$ cat src/rtl/vga_word_prefetch.sv
// Frame-buffer prefetch: streams FRAME_WORDS SRAM words from BASE_ADDR into a small FIFO for the VGA pixel stage.
// Optional PREFETCH_STATS_EN adds a saturating pop-while-empty counter output (underflow_cnt).
module vga_word_prefetch #(
    parameter logic [31:0] BASE_ADDR   = 32'h3E80,
    parameter int unsigned FRAME_WORDS = 384,
    parameter int unsigned DEPTH       = 4
) (
    input  logic        clk,
    input  logic        rst,
    input  logic [1:0]  VGA_state,
    input  logic        SRAM_busy,
    input  logic [31:0] SRAM_data_in,
    output logic        sram_req,
    output logic [31:0] sram_addr,
    input  logic        word_pop,
    output logic [31:0] word_out,
    output logic        word_valid,
    output logic        underflow,
    output logic        frame_done
`ifdef PREFETCH_STATS_EN
    ,
    output logic [7:0]  underflow_cnt
`endif
);

    localparam int unsigned PW   = $clog2(DEPTH);
    localparam int unsigned CNTW = $clog2(DEPTH) + 1;
    localparam int unsigned CW   = $clog2(FRAME_WORDS + 1);
    localparam logic [CNTW-1:0] DEPTH_C = CNTW'(DEPTH);
    localparam logic [CW-1:0]   FRAME_C = CW'(FRAME_WORDS);

    typedef enum logic [1:0] {
        S_IDLE,
        S_ARM,
        S_FETCH,
        S_DONE
    } state_t;

    state_t state_q, state_d;

    logic [31:0]     mem_q [DEPTH];
    logic [PW-1:0]   wr_ptr_q, wr_ptr_d;
    logic [PW-1:0]   rd_ptr_q, rd_ptr_d;
    logic [CNTW-1:0] count_q, count_d;
    logic [CW-1:0]   fetch_cnt_q, fetch_cnt_d;
    logic            req_q, req_d;
    logic [31:0]     addr_q, addr_d;
    logic            underflow_q, underflow_d;
    logic            done_q, done_d;
    logic            rearm_q, rearm_d;

    logic complete, rearm_req, push, pop_ok, pop_empty, pending_busy;

    always_comb begin
        complete     = (state_q == S_FETCH) && req_q && !SRAM_busy;
        pending_busy = req_q && SRAM_busy;
        rearm_req    = (state_q == S_FETCH) && ((VGA_state == 2'd1) || rearm_q);
        // A completion that coincides with a re-arm is dropped; ARM flushes anyway.
        push         = complete && !rearm_req;
        pop_ok       = word_pop && (count_q != '0);
        pop_empty    = word_pop && (count_q == '0);

        state_d     = state_q;
        wr_ptr_d    = wr_ptr_q;
        rd_ptr_d    = rd_ptr_q;
        fetch_cnt_d = fetch_cnt_q;
        req_d       = req_q;
        addr_d      = addr_q;
        underflow_d = underflow_q;
        done_d      = done_q;
        rearm_d     = rearm_q;

        if (push) begin
            wr_ptr_d = wr_ptr_q + 1'b1;
        end
        if (pop_ok) begin
            rd_ptr_d = rd_ptr_q + 1'b1;
        end
        count_d = count_q + CNTW'(push) - CNTW'(pop_ok);
        if (pop_empty) begin
            underflow_d = 1'b1;
        end

        case (state_q)
            S_IDLE: begin
                if (VGA_state == 2'd1) begin
                    state_d = S_ARM;
                end
            end
            S_ARM: begin
                wr_ptr_d    = '0;
                rd_ptr_d    = '0;
                count_d     = '0;
                fetch_cnt_d = '0;
                addr_d      = BASE_ADDR;
                underflow_d = 1'b0;
                done_d      = 1'b0;
                rearm_d     = 1'b0;
                req_d       = (FRAME_WORDS != 0);
                state_d     = S_FETCH;
            end
            S_FETCH: begin
                if (rearm_req) begin
                    if (pending_busy) begin
                        rearm_d = 1'b1;
                    end else begin
                        rearm_d = 1'b0;
                        req_d   = 1'b0;
                        state_d = S_ARM;
                    end
                end else begin
                    if (complete) begin
                        fetch_cnt_d = fetch_cnt_q + 1'b1;
                        addr_d      = addr_q + 32'd1;
                    end
                    // Next request looks at post-push/pop occupancy so a pop at full re-opens a slot at once.
                    if (!pending_busy) begin
                        req_d = (count_d < DEPTH_C) && (fetch_cnt_d < FRAME_C);
                    end
                    if ((fetch_cnt_q == FRAME_C) && !req_q) begin
                        state_d = S_DONE;
                        done_d  = 1'b1;
                    end
                end
            end
            S_DONE: begin
                if (VGA_state == 2'd0) begin
                    state_d = S_IDLE;
                end else if (VGA_state == 2'd1) begin
                    state_d = S_ARM;
                end
            end
            default: state_d = S_IDLE;
        endcase
    end

    always_ff @(posedge clk or posedge rst) begin
        if (rst) begin
            state_q     <= S_IDLE;
            wr_ptr_q    <= '0;
            rd_ptr_q    <= '0;
            count_q     <= '0;
            fetch_cnt_q <= '0;
            req_q       <= 1'b0;
            addr_q      <= '0;
            underflow_q <= 1'b0;
            done_q      <= 1'b0;
            rearm_q     <= 1'b0;
        end else begin
            state_q     <= state_d;
            wr_ptr_q    <= wr_ptr_d;
            rd_ptr_q    <= rd_ptr_d;
            count_q     <= count_d;
            fetch_cnt_q <= fetch_cnt_d;
            req_q       <= req_d;
            addr_q      <= addr_d;
            underflow_q <= underflow_d;
            done_q      <= done_d;
            rearm_q     <= rearm_d;
        end
    end

    always_ff @(posedge clk) begin
        if (push) begin
            mem_q[wr_ptr_q] <= SRAM_data_in;
        end
    end

`ifdef PREFETCH_STATS_EN
    logic [7:0] ucnt_q;

    always_ff @(posedge clk or posedge rst) begin
        if (rst) begin
            ucnt_q <= '0;
        end else if (pop_empty && (ucnt_q != 8'hFF)) begin
            ucnt_q <= ucnt_q + 8'd1;
        end
    end

    assign underflow_cnt = ucnt_q;
`endif

    assign sram_req   = req_q;
    assign sram_addr  = addr_q;
    assign word_valid = (count_q != '0);
    // Memory is not reset, so the head is masked to keep word_out at 0 while empty.
    assign word_out   = word_valid ? mem_q[rd_ptr_q] : '0;
    assign underflow  = underflow_q;
    assign frame_done = done_q;

endmodule

$ cat config.mk
export PLATFORM = asap7
export DESIGN_NAME = vga_word_prefetch
export DESIGN_NICKNAME = d
export VERILOG_FILES = /design/src/rtl/vga_word_prefetch.sv
export SDC_FILE = /design/constraint.sdc
export NUM_CORES = 1
export LEC_CHECK = 0
export BUFFER_PORTS_ARGS = -buffer_cell BUFx4_ASAP7_75t_R
export CELL_PAD_IN_SITES_DETAIL_PLACEMENT = 1
export CELL_PAD_IN_SITES_GLOBAL_PLACEMENT = 2
export CORE_UTILIZATION = 35
export CORNER = TC
export DETAILED_ROUTE_END_ITERATION = 8
export GPL_ROUTABILITY_DRIVEN = 0
export GPL_TIMING_DRIVEN = 0
export PLACE_DENSITY = 0.8
export SLEW_MARGIN = 0
export SYNTH_ARGS = -nofsm -noshare
export SYNTH_HDL_FRONTEND = slang
export SYNTH_SLANG_ARGS = --single-unit
$ cat constraint.sdc
# times in ps, capacitances in fF
create_clock -name clk -period 825 [get_ports clk]
set_input_delay 41.25 -clock clk [delete_from_list [all_inputs] [get_ports clk]]
set_output_delay 41.25 -clock clk [all_outputs]
set_load 5 [all_outputs]
=== After elaboration in Yosys (flattened, before gate mapping) ===
Memory sizes are Yosys's and may differ from the RTL's.
Index checks and enable logic that the tools add are counted.

* Register bits: 54
* Memory bits (writable): 128
* Input port bits: 38
* Word-level logic and storage cells: 92
* Memories: 1

{| class="wikitable"
|+ Memory list
! memory !! words !! bits a word !! rd ports !! clocked after Yosys merged registers in !! wr ports !! line !! source
|-
| mem_q || 4 || 32 || 1 || 0 || 1 || 41 || <nowiki>logic [31:0] mem_q [DEPTH];</nowiki>
|}

* $add $sub $neg: 6
* $lt $le $gt $ge: 2
* Equal/unequal tests: 12
* Multiplexer cells: 34
* Reductions and logical operators: 27

{| class="wikitable"
|+ Operator list
! cell !! count
|-
| $mux W32 || 3
|-
| $pmux W32 S2 || 1
|-
| $mux W9 || 4
|-
| $add A32 B1 Y32 const B || 1
|-
| $mux W2 || 9
|-
| $pmux W9 S2 || 1
|-
| $mux W1 || 11
|-
| $add A9 B1 Y9 const B || 1
|-
| $eq A9 B9 Y1 const B || 1
|-
| $logic_and A1 B1 Y1 || 9
|-
| $lt A9 B9 Y1 const B || 1
|-
| $ne A2 B2 Y1 const B || 4
|-
| $pmux W2 S4 || 1
|-
| $reduce_and A2 Y1 || 4
|-
| $reduce_bool A2 Y1 || 4
|-
| $pmux W1 S2 || 3
|-
| $reduce_and A3 Y1 || 2
|-
| $add A2 B1 Y2 const B || 2
|-
| $eq A2 B1 Y1 const B || 2
|-
| $eq A2 B2 Y1 const B || 2
|-
| $logic_not A2 Y1 || 2
|-
| $add A3 B1 Y3 || 1
|-
| $logic_not A1 Y1 || 3
|-
| $logic_not A3 Y1 || 1
|-
| other kinds (8) || 8
|}

=== Logic depth before layout (Yosys ltp) ===
Gate-level depths: netlist of the first run.

* Depth in word-level cells: 12
* Depth in mapped cells: 11
* Mapped depth without buffers: 10

=== Worst setup path before layout of the first run ===
No wires, ideal clock.

* Path type: flip-flop to flip-flop
* Start: reg req_q, in the netlist sram_req
* End: reg req_q, in the netlist sram_req
* Setup time: 19.0 ps
* Data arrival time: 394.1 ps
* Setup slack: 411.9 ps
* Cell stages (with the launch flop): 11
* Buffers on the path: 0
* Clock period less this slack: 413.1 ps
* Cell sequence: DFFASRHQNx1 -> INVx1 -> AND4x1 -> NAND2x1 -> XNOR2x2 -> OR2x2 -> FAx1 -> XNOR2x2 -> XNOR2x2 -> OA211x2 -> AO21x1

* Cells in the longest elaborated chain, start to end: 10
* Elaborated cells between the ends (all ways): 17
* Classes of those cells: 2 x add/sub; 2 x order compare; 1 x eq/ne; 6 x mux; 6 x reduce/logical

{| class="wikitable"
|+ Ends and longest elaborated chain
! element !! line !! source
|-
| start: declaration || 46 || <nowiki>logic req_q, req_d;</nowiki>
|-
| start signal: assignment || 155 || <nowiki>req_q <= req_d;</nowiki>
|-
| $logic_and A1 B1 Y1 (2 in a row) || 55 || <nowiki>complete = (state_q == S_FETCH) && req_q && !SRAM_busy;</nowiki>
|-
| $logic_and A1 B1 Y1 / $mux W9 (equally long branches) || 59, 112 ||
|-
| $add A3 B1 Y3 / $mux W9 (equally long branches) || 79, 103 ||
|-
| $sub A3 B1 Y3 / $mux W9 (equally long branches) || 79, 84 ||
|-
| $lt A3 B3 Y1 / $lt A9 B9 Y1 (equally long branches) || 118 || <nowiki>req_d = (count_d < DEPTH_C) && (fetch_cnt_d < FRAME_C);</nowiki>
|-
| $logic_and A1 B1 Y1 || 118 ||
|-
| $mux W1 || 117 || <nowiki>if (!pending_busy) begin</nowiki>
|-
| $mux W1 || 103 || <nowiki>if (rearm_req) begin</nowiki>
|-
| $pmux W1 S2 || 84 || <nowiki>case (state_q)</nowiki>
|}

Parallel ways exist; a longest one is shown, timed or not. The select of a mux whose other input is x is not followed.
A chain may end at the register's enable or synchronous reset.

=== Worst setup path after layout of the first run ===
* Start: reg state_q[1]
* End: reg req_q, in the netlist sram_req

* Cells in the longest elaborated chain, start to end: 11
* Elaborated cells between the ends (all ways): 21
* Classes of those cells: 2 x add/sub; 2 x order compare; 3 x eq/ne; 6 x mux; 8 x reduce/logical

{| class="wikitable"
|+ Ends and longest elaborated chain
! element !! line !! source
|-
| start: declaration || 39 || <nowiki>state_t state_q, state_d;</nowiki>
|-
| start signal: assignment || 150 || <nowiki>state_q <= state_d;</nowiki>
|-
| $eq A2 B2 Y1 || 55, 57, 84 ||
|-
| $logic_and A1 B1 Y1, on equally long branches || 55, 57 ||
|-
| $logic_and A1 B1 Y1 / $logic_not A1 Y1 (equally long branches) || 55, 59 ||
|-
| $logic_and A1 B1 Y1 / $mux W9 (equally long branches) || 59, 112 ||
|-
| $add A3 B1 Y3 / $mux W9 (equally long branches) || 79, 103 ||
|-
| $sub A3 B1 Y3 / $mux W9 (equally long branches) || 79, 84 ||
|-
| $lt A3 B3 Y1 / $lt A9 B9 Y1 (equally long branches) || 118 ||
|-
| $logic_and A1 B1 Y1 || 118 ||
|-
| $mux W1 || 117 ||
|-
| $mux W1 || 103 ||
|-
| $pmux W1 S2 || 84 ||
|}

Parallel ways exist; a longest one is shown, timed or not. The select of a mux whose other input is x is not followed.

==> reports/metrics.cfg, run 1 <==
[sta]
fin_crit_ps = 447
fin_worst_skew_ps = 7.15
setup_tns_ps = 0
final.period_utilization_pct = 54.1
slew_viol_final = 0
setup_viol = 0
slew_headroom_pct = 70.7
max_freq_mhz = 2240
hold_viol = 0
worstMarginPinSlew_ps = 93.7
timing.hold.ws_ps = 6.68
rsz0062_at_grt = false

[logic_synthesis]
yosys_warnings = 1
synthFlopType = DFFHQNx1
synthTopCellsByArea = DFFHQNx1 29%, DFFASRHQNx1 16%, NAND2x1 7.8%
yosysTopAreaCell = DFFHQNx1
synthCells = 977
synth_comb_area_leader = compound AO/OA/AOI/OAI gates
yosysSeqAreaShare_pct = 45.2
synth.most_common_cell = DFFHQNx1
synth_commonest_cells = 128 x DFFHQNx1, 114 x NAND2x1, 113 x AO21x1, 113 x INVx1, 103 x NOR2x1
ys_ff_latch = 182
synth-compound-area-share_pct = 22.7
async_flop_share_pct = 29.7
synthSimpleGateAreaFrac_pct = 22.0
avgSynthCellArea_um2 = 0.131
synth-xor-area-share_pct = 2.26
syn_area_um2 = 128
yosys.area_share.adder_pct = 0.160
synth_top_area_share_pct = 29.2
synth_cell_types = 31

[cts]
clock_latency_ps = 89
clock-sinks = 182
cts.path.max_buffers = 2
path_clk_slew_ps = 18
cts-root-buf = BUFx4
post-cts-setup-buffer-count = 0
cts_tree = done
cts_made_buffers = 17
cts-htree-levels = 4

[finish]
fill_cells = 2328
areaGrowthSynthToFinish_pct = 23.8
nets = 1288
drive_gt1_share_pct = 38.5
antennaDiodeCount = 0

[critical_path]
cp-end-kind = register
cp-start-kind = register
crit_path_top_delay_cell = DFFASRHQNx1
worstPathMaxFanout = 10
path_cells = BUFx3 > INVx1 > AND4x1 > NAND2x1 > XNOR2x2 > OR2x2 > FAx1 > XNOR2x2 > XNOR2x2 > OA211x2 > AO21x1
worstSetupPathType = register to register
arrival_ps = 520
critical-path-top-delay-family = simple AND/OR/NAND/NOR gates
critPathBufInv = 2
cp_common_cell = XNOR2x2
critPathMaxStageDelay_ps = 56
ff2ff_setup_slack_ps = 378
cp.required_ps = 898

[detailed_routing]
wl_m2_um = 1310
avgRoutedWirePerCell_um = 2.20
m4WireLength_um = 172
drc_errors = 0
num_vias = 9526
routed_via_density = 6.79
antenna_left = 0
drt-pass1-iter-count = 3
wirelength_um = 3090
dr_wl_m3_um = 1530
drtIter0Drc = 171

[power_and_ir_drop]
cellLeakagePower_nw = 139
power_mw = 1.35
irDropWorstVdd_mv = 2.36
power_density_nw_per_um2 = 8540

[floorplanning]
start_util_pct = 35.5
num_rows = 70
die-area_um2 = 446
pin_count = 106
fp.dieW_um = 21.1
die_y_um = 21.1
core_um2 = 360

[grt]
grt_max_degree = 27
grt_pass1_vias = 9204
grt_use_total_pct = 8.48
grt_overflow = 0
grt_pass1_wl_um = 4840

[min_path]
min_path_type = primary input to register

[placement]
hpwl_um = 2100
port-buffer-count = 105

[status]
status = completed

[flow_run]
drv_cap = 0

==> layer usage <==
layer	up-vias	track usage (%)	share of wire (%)
M1	3737	-	-
M2	5354	19.8	42
M3	355	17.3	49
M4	80	2.14	5.6
M5	0	1.97	2.4
M6	0	0	0
M7	-	0	0
==> kinds of logic (layout without fill, tap and decap cells) <==
kind of cell / Yosys count / in the layout
compound gates: 286 / 286
xor+xnor: 18 / 18
fa+ha+maj: 1 / 1
buf+inv: 176 / 408
flops: 182 / 182
other cells: 1 / 54
simple gates: 313 / 313
==> final cells by class <==
cell class	instances	area (um^2)	area share, %
multi-input combinational	618	60.3	38.1
sequential	182	57.8	36.5
timing repair buffer	200	18.1	11.5
inverter	113	4.96	3.13
buffer	63	4.84	3.06
clock buffer	22	4.72	2.98
tap	140	4.08	2.58
tie	54	2.36	1.49
clock inverter	10	1.18	0.746
==> path summary, 6_finish.rpt <==
| path | start | endpoint | cells past startpoint |
|---|---|---|---|
| worst max-delay path | state_q[1] | sram_req | 11 |
| worst min-delay path | SRAM_busy | state_q[1] | 4 |
| worst max register to register | state_q[1] | sram_req | 11 |
| worst min register to register | mem_q[3][1] | mem_q[3][1] | 2 |
| max in group asynchronous | rst | state_q[1] | 6 |
| min in group asynchronous | rst | count_q[1] | 5 |
==> metrics by stage <==
stage	worst slack (ps)	util [%]	area, um^2	cells
floorplan	412	-	130	1030
finish	378	44.0	158	1402
global placement	379	40.3	145	1275
detailed placement	377	40.4	146	1277
CTS	375	43.8	158	1392
global route	354	44.0	158	1402
==> registers in the layout, summed over array words and instances, names as in the netlist <==
signal and flops:
wr_ptr_q 2, underflow 1, fetch_cnt_q 9, frame_done 1, sram_addr 32, rd_ptr_q 2, count_q 3, mem_q 128
state_q 2, sram_req 1, rearm_q 1
==> tightest hold or removal path: stages <==
cell and delay, ps:
BUFx4 23, NAND2x1 11, AO21x1 23, OAI21x1 10
==> layout by cell type, fill, tap and decap left out, types with 2 or more instances in the layout <==
cell / Yosys / routed
BUFx16f: 0 / 2
TIEHIx1: 1 / 54
BUFx10: 0 / 18
NAND2x1: 114 / 114
OR4x1: 17 / 17
INVx1: 113 / 112
AND3x1: 17 / 17
AND2x2: 14 / 14
BUFx2: 46 / 140
BUFx24: 0 / 2
XNOR2x2: 15 / 15
INVx6: 0 / 3
NOR2x1: 103 / 103
AND5x1: 2 / 2
AO21x1: 113 / 113
OA211x2: 74 / 74
XOR2x2: 3 / 3
OR5x1: 9 / 9
BUFx3: 17 / 17
OA21x2: 76 / 76
OR2x2: 6 / 6
INVx3: 0 / 2
AND4x1: 5 / 5
INVx5: 0 / 3
DFFHQNx1: 128 / 128
OAI21x1: 18 / 18
BUFx4: 0 / 106
INVx2: 0 / 2
DFFASRHQNx1: 54 / 54
OR3x1: 23 / 23
==> timing repair <==
action	CTS	global route
resized for setup	0	0
endpoints found under the hold margin	159	33
hold buffers	83	10
==> power by group <==
| part | leakage [nW] | switching [mW] | internal, mW |
|---|---|---|---|
| Combinational | 93.9 | 0.317 | 0.337 |
| Sequential | 36.5 | 0.0699 | 0.395 |
| Clock | 8.34 | 0.107 | 0.127 |
| Total | 139 | 0.494 | 0.859 |
Power figures use the tool's default switching activity.
==> inputs of run 2 (changes only) <==
PLACE_DENSITY = 0.83   (was 0.8)
clock period = 399 ps   (was 825 ps; I/O delays follow)
==> reports/metrics.cfg, run 2 (same netlist as run 1, synthesis figures left out) <==
[critical_path]
worstPathMaxFanout = 10  ; unchanged
arrival_ps = 453  ; -67 ps
cp_common_cell = XNOR2x2
cp-end-kind = register
worstReg2RegEnd = sram_req
cp-start-kind = register
cp.required_ps = 466  ; -432 ps
worstSetupPathType = register to register
reg2reg_depth = 11  ; unchanged
ff2ff_setup_slack_ps = 13  ; -365 ps
critPathMaxStageDelay_ps = 61  ; +5 ps
crit_path_top_delay_cell = DFFASRHQNx1
path_cells = BUFx6f > INVx4 > AND4x2 > NAND2x2 > XNOR2x2 > OR2x2 > FAx1 > XNOR2x2 > XNOR2x2 > OA211x2 > AO21x1
r2r-start = state_q[1]

[detailed_routing]
antenna_left = 0  ; unchanged
m4WireLength_um = 184  ; +7.0%
dr_wl_m3_um = 1530  ; about the same
drtIter0Drc = 162  ; -5.3%
wl_m2_um = 1270  ; -3.0%
routed_via_density = 6.70  ; -1.4%
drt-pass1-iter-count = 6  ; +3
wirelength_um = 3060  ; -0.94%
drc_errors = 0  ; unchanged
avgRoutedWirePerCell_um = 2.12  ; -3.8%
num_vias = 9678  ; +1.6%

[min_path]
min_path_type = primary input to register
min_path_cells = 4  ; unchanged
whs_endpoint = mem_q[1][3]
min-delay-start = SRAM_data_in[3]

[sta]
max_freq_mhz = 2590  ; +16%
final.period_utilization_pct = 96.7  ; +43 points
slew_headroom_pct = 78.8  ; +8.1 points
setup_tns_ps = 0  ; unchanged
fin_worst_skew_ps = 7.03  ; -0.121 ps
hold_viol = 0  ; unchanged
rsz0062_at_grt = false
setup_viol = 0  ; unchanged
fin_crit_ps = 386  ; -60.9 ps
slew_viol_final = 0  ; unchanged
worstMarginPinSlew_ps = 67.8  ; -25.9 ps

[floorplanning]
num_rows = 70  ; unchanged
die-area_um2 = 446  ; unchanged
die_y_um = 21.1  ; unchanged
pin_count = 106  ; unchanged
fp.dieW_um = 21.1  ; unchanged
core_um2 = 360  ; unchanged
start_util_pct = 35.5  ; unchanged

[finish]
largest_register_ffs = 128  ; unchanged
fill_cells = 2377  ; +2.1%
drive_gt1_share_pct = 40.9  ; +2.4 points
design_area_um2 = 161  ; +1.8%
regMostFlops = mem_q
layout_common_cells = 180 x BUFx2, 128 x DFFHQNx1, 113 x AO21x1, 113 x NAND2x1, 110 x INVx1
mostFrequentLayoutCell = BUFx2
antennaDiodeCount = 0  ; unchanged
final_core_util_pct = 44.7  ; +0.79 points
areaGrowthSynthToFinish_pct = 26.0
nets = 1331  ; +3.3%

[power_and_ir_drop]
cellLeakagePower_nw = 142  ; +2.7%
power_density_nw_per_um2 = 17500  ; +110%
irDropWorstVdd_mv = 4.42  ; +87%

[cts]
clock-sinks = 182  ; unchanged
cts.path.max_buffers = 2  ; unchanged
cts-htree-levels = 4  ; unchanged
clock_latency_ps = 87  ; -2 ps
cts_tree = done
path_clk_slew_ps = 18  ; about the same
cts-root-buf = BUFx4
cts_made_buffers = 17  ; unchanged

[placement]
hpwl_um = 2060  ; -1.9%
placed_cell_area_um2 = 146  ; about the same
port-buffer-count = 105  ; unchanged

[grt]
grt_pass1_vias = 9475  ; +2.9%
grt_overflow = 0  ; unchanged
grt_use_total_pct = 8.40  ; -0.084 points
grt_pass1_wl_um = 4810  ; -0.48%
grt_max_degree = 30  ; +11%

[status]
status = completed

[flow_run]
drv_cap = 0  ; unchanged

run 2: cell types whose count changed in the layout (fill, tap and decap cells not counted), moves of 2 or more:
cell	previous run	this run
BUFx2	140	180
BUFx3	17	20
BUFx4f	0	3
INVx1	112	110
INVx6	3	0
run 2: timing repair:
action | 4_1_cts | 5_1_grt
setup buffers | 1 | 0
gates resized for setup | 2 | 9
setup endpoints to repair | 2 | 14
hold buffers | 126 | 9
hold endpoints to repair | 168 | 29
pin swaps | 1 | 1
run 2: layout make-up:
cell class | instances | area (um^2) | area share (%)
buffer | 63 | 4.94 | 3.07
clock buffer | 26 | 4.81 | 2.98
clock inverter | 5 | 0.423 | 0.262
inverter | 113 | 5.02 | 3.11
multi-input combinational | 618 | 60.6 | 37.6
sequential | 182 | 57.8 | 35.9
tap | 140 | 4.08 | 2.53
tie | 54 | 2.36 | 1.47
timing repair buffer | 243 | 21.2 | 13.2
run 2: per-layer routing:
layer	global-route usage, %	vias up
M3	17.5	370
M2	19.1	5405
M5	1.97	2
M4	2.13	80
M7	0	-
M1	-	3821
M6	0	0
run 2: how the worst max path moves through the flow:
stage | end | slack, ps | cells past startpoint | start
detailed placement | sram_req | -32 | 11 | state_q[1]
floorplan | sram_req | 1 | 11 | state_q[1]
finish | sram_req | 13 | 11 | state_q[1]
CTS | sram_req | 2 | 9 | count_q[1]
global placement | sram_req | -31 | 11 | state_q[1]
global route | sram_req | 3 | 11 | state_q[1]
run 2: critical path, delay by kind of cell (launching register included):
family | cells | cell delay (ps)
fa+ha+maj | 1 | 23
flops | 1 | 61
simple gates | 3 | 88
compound gates | 2 | 47
xor+xnor | 3 | 101
buf+inv | 2 | 42
run 2: metrics by stage:
step,hold slack [ps],instances,setup WS [ps],total power [mW]
2_1_floorplan,27.3,1030,1.03,2.01
3_3_place_gp,55.6,1275,-30.6,2.31
3_5_place_dp,36.5,1277,-32.5,2.32
4_1_cts,0.113,1435,1.81,2.83
5_1_grt,0.0565,1444,2.76,2.93
6_report,6.27,1444,13.2,2.82
run 2: report_power, final:
| group | internal (mW) | total [mW] | switching, mW |
|---|---|---|---|
| sequential | 0.818 | 0.966 | 0.148 |
| combinational | 0.740 | 1.41 | 0.667 |
| clock | 0.250 | 0.452 | 0.202 |
| total | 1.81 | 2.82 | 1.02 |
==> inputs of run 3 (changes only) <==
--- a/constraint.sdc
+++ b/constraint.sdc
@@ -4,2 +4,2 @@
 set_output_delay 19.95 -clock clk [all_outputs]
-set_load 5 [all_outputs]
+set_load 2 [all_outputs]
==> reports/metrics.cfg, run 3 (same netlist as run 1, synthesis figures left out) <==
[grt]
grt_overflow = 0  ; unchanged
grt_pass1_vias = 9378  ; -1.0%
grt_pass1_wl_um = 4820  ; about the same
grt_use_total_pct = 8.44  ; +0.041 points
grt_max_degree = 31  ; +3.3%

[detailed_routing]
drt-pass1-iter-count = 4  ; -2
drtIter0Drc = 183  ; +13%
routed_via_density = 6.73  ; +0.36%
num_vias = 9746  ; +0.70%
drc_errors = 0  ; unchanged
antenna_left = 0  ; unchanged
wirelength_um = 3110  ; +1.7%
avgRoutedWirePerCell_um = 2.15  ; +1.4%

[critical_path]
reg2reg_depth = 9  ; -2
cp-end-kind = register
cp_common_cell = XNOR2x2
critPathMaxStageDelay_ps = 82  ; +20 ps
arrival_ps = 449  ; -3 ps
critical-path-top-delay-family = XOR/XNOR gates
critPathBufInv = 0  ; -2
path_cells = NAND3x2 > NAND2x1 > XNOR2x2 > OR2x2 > FAx1 > XNOR2x2 > XNOR2x2 > OA211x2 > AO21x1
ff2ff_setup_slack_ps = 16  ; +3 ps
worstPathMaxFanout = 7  ; -3
cp-start-kind = register
crit_path_top_delay_cell = DFFASRHQNx1
worstSetupPathType = register to register
cp.required_ps = 466  ; about the same
worst-path-stages = 9  ; -2

[power_and_ir_drop]
p_int_mw = 1.84  ; +1.9%
power.switching_mw = 0.916  ; -9.8%
seq_power_share_pct = 35.0  ; +0.8 points
power_density_nw_per_um2 = 17000  ; -2.8%
switching_share_pct = 33.2  ; -2.8 points
p_comb_share_pct = 47.1  ; -2.7 points
irDropWorstVdd_mv = 4.41  ; -0.18%
cellLeakagePower_nw = 144  ; +0.73%
power_frac_clock_pct = 17.9  ; +1.9 points

[cts]
clock_latency_ps = 88  ; about the same
path_clk_slew_ps = 19  ; about the same
cts-root-buf = BUFx4
cts.path.max_buffers = 2  ; unchanged
cts-htree-levels = 4  ; unchanged
cts_tree = done
clock-sinks = 182  ; unchanged
cts_made_buffers = 17  ; unchanged

[sta]
hold_viol = 0  ; unchanged
slew_viol_final = 0  ; unchanged
fin_worst_skew_ps = 6.23  ; -0.794 ps
rsz0062_at_grt = false
fin_crit_ps = 383  ; -2.97 ps
timing.hold.ws_ps = 11.4  ; +5.14 ps
setup_viol = 0  ; unchanged
max_freq_mhz = 2610  ; +0.78%
worstMarginPinSlew_ps = 108  ; +40.4 ps
final.period_utilization_pct = 96.0  ; -0.74 points
slew_headroom_pct = 66.2  ; -13 points

[finish]
largest_register_ffs = 128  ; unchanged
nets = 1336  ; +0.38%
areaGrowthSynthToFinish_pct = 26.6
fill_cells = 2331  ; -1.9%
mostFrequentLayoutCell = BUFx2
layout_common_cells = 184 x BUFx2, 128 x DFFHQNx1, 113 x AO21x1, 113 x NAND2x1, 111 x INVx1
regMostFlops = mem_q
antennaDiodeCount = 0  ; unchanged
drive_gt1_share_pct = 41.0  ; +0.15 points
layout.cells.non_filler = 1449  ; +0.35%

[floorplanning]
num_rows = 70  ; unchanged
core_um2 = 360  ; unchanged
die_y_um = 21.1  ; unchanged
die-area_um2 = 446  ; unchanged
start_util_pct = 35.5  ; unchanged
pin_count = 106  ; unchanged
fp.dieW_um = 21.1  ; unchanged

[placement]
dp_cells = 1276  ; -0.078%
hpwl_um = 2060  ; +0.36%
port-buffer-count = 105  ; unchanged

[flow_run]
drv_cap = 0  ; unchanged

[min_path]
min_path_type = primary input to register
min_path_cells = 4  ; unchanged

[status]
status = completed

[run 3: repair_timing]
item                                    4_1_cts  5_1_grt
resized for setup                             2        5
hold endpoints to repair                    157        9
pin swaps                                     1        1
cloned                                        0        0
endpoints found under the setup margin        2        1
hold buffers                                133        5
setup buffers                                 1        3
[run 3: metrics by stage]
step / power (mW) / utilization, % / area (um^2) / setup WS [ps] / TNS [ps]
3_5_place_dp: 2.20 / 40.4 / 145 / -32.7 / -32.7
4_1_cts: 2.76 / 44.7 / 161 / 3.32 / 0
3_3_place_gp: 2.19 / 40.3 / 145 / -30.1 / -30.1
6_report: 2.76 / 45.0 / 162 / 16.2 / 0
2_1_floorplan: 1.89 / - / 130 / 1.02 / 0
5_1_grt: 2.86 / 45.0 / 162 / 3.29 / 0
[run 3: final timing paths]
| kind | from | end |
|---|---|---|
| hold reg to reg | mem_q[3][5] | mem_q[3][5] |
| max in group asynchronous | rst | fetch_cnt_q[8] |
| min in group asynchronous | rst | sram_addr[28] |
| setup / recovery | count_q[1] | sram_req |
| setup reg to reg | count_q[1] | sram_req |
| hold / removal | VGA_state[0] | state_q[0] |
[run 3: metal layers]
metal  vias up  global-route usage, %  routed length (um)
M6           2                      0                   0
M7           -                 0.0751                   2
M2        5463                   19.1                1270
M1        3832                      -                   -
M3         371                   17.7                1580
M4          76                   1.88                 190
M5           2                   2.20                  75
[run 3: tightest hold or removal path, cell delays in order]
cell     delay, ps
BUFx2           15
BUFx4           24
OA211x2         30
OA21x2          23
[run 3: final cells by class]
cell class | instances | area [um^2] | share of cell area (%)
inverters | 113 | 4.99 | 3.08
tie cells | 54 | 2.36 | 1.46
flip-flops and latches | 182 | 57.8 | 35.7
repair buffers | 248 | 21.4 | 13.2
clock inverters | 7 | 0.627 | 0.387
plain buffers | 63 | 4.90 | 3.02
well taps | 140 | 4.08 | 2.52
clock buffers | 24 | 5.23 | 3.23
multi-input cells | 618 | 60.6 | 37.4
[run 3: power groups by stage]
stage | Combinational (mW) | Sequential, mW | Clock (mW)
final | 1.30 | 0.966 | 0.494
after global routing | 1.37 | 0.976 | 0.515
after CTS | 1.29 | 0.964 | 0.499
after detailed placement | 1.22 | 0.981 | 0
after global placement | 1.21 | 0.979 | 0
after floorplan | 0.927 | 0.968 | 0
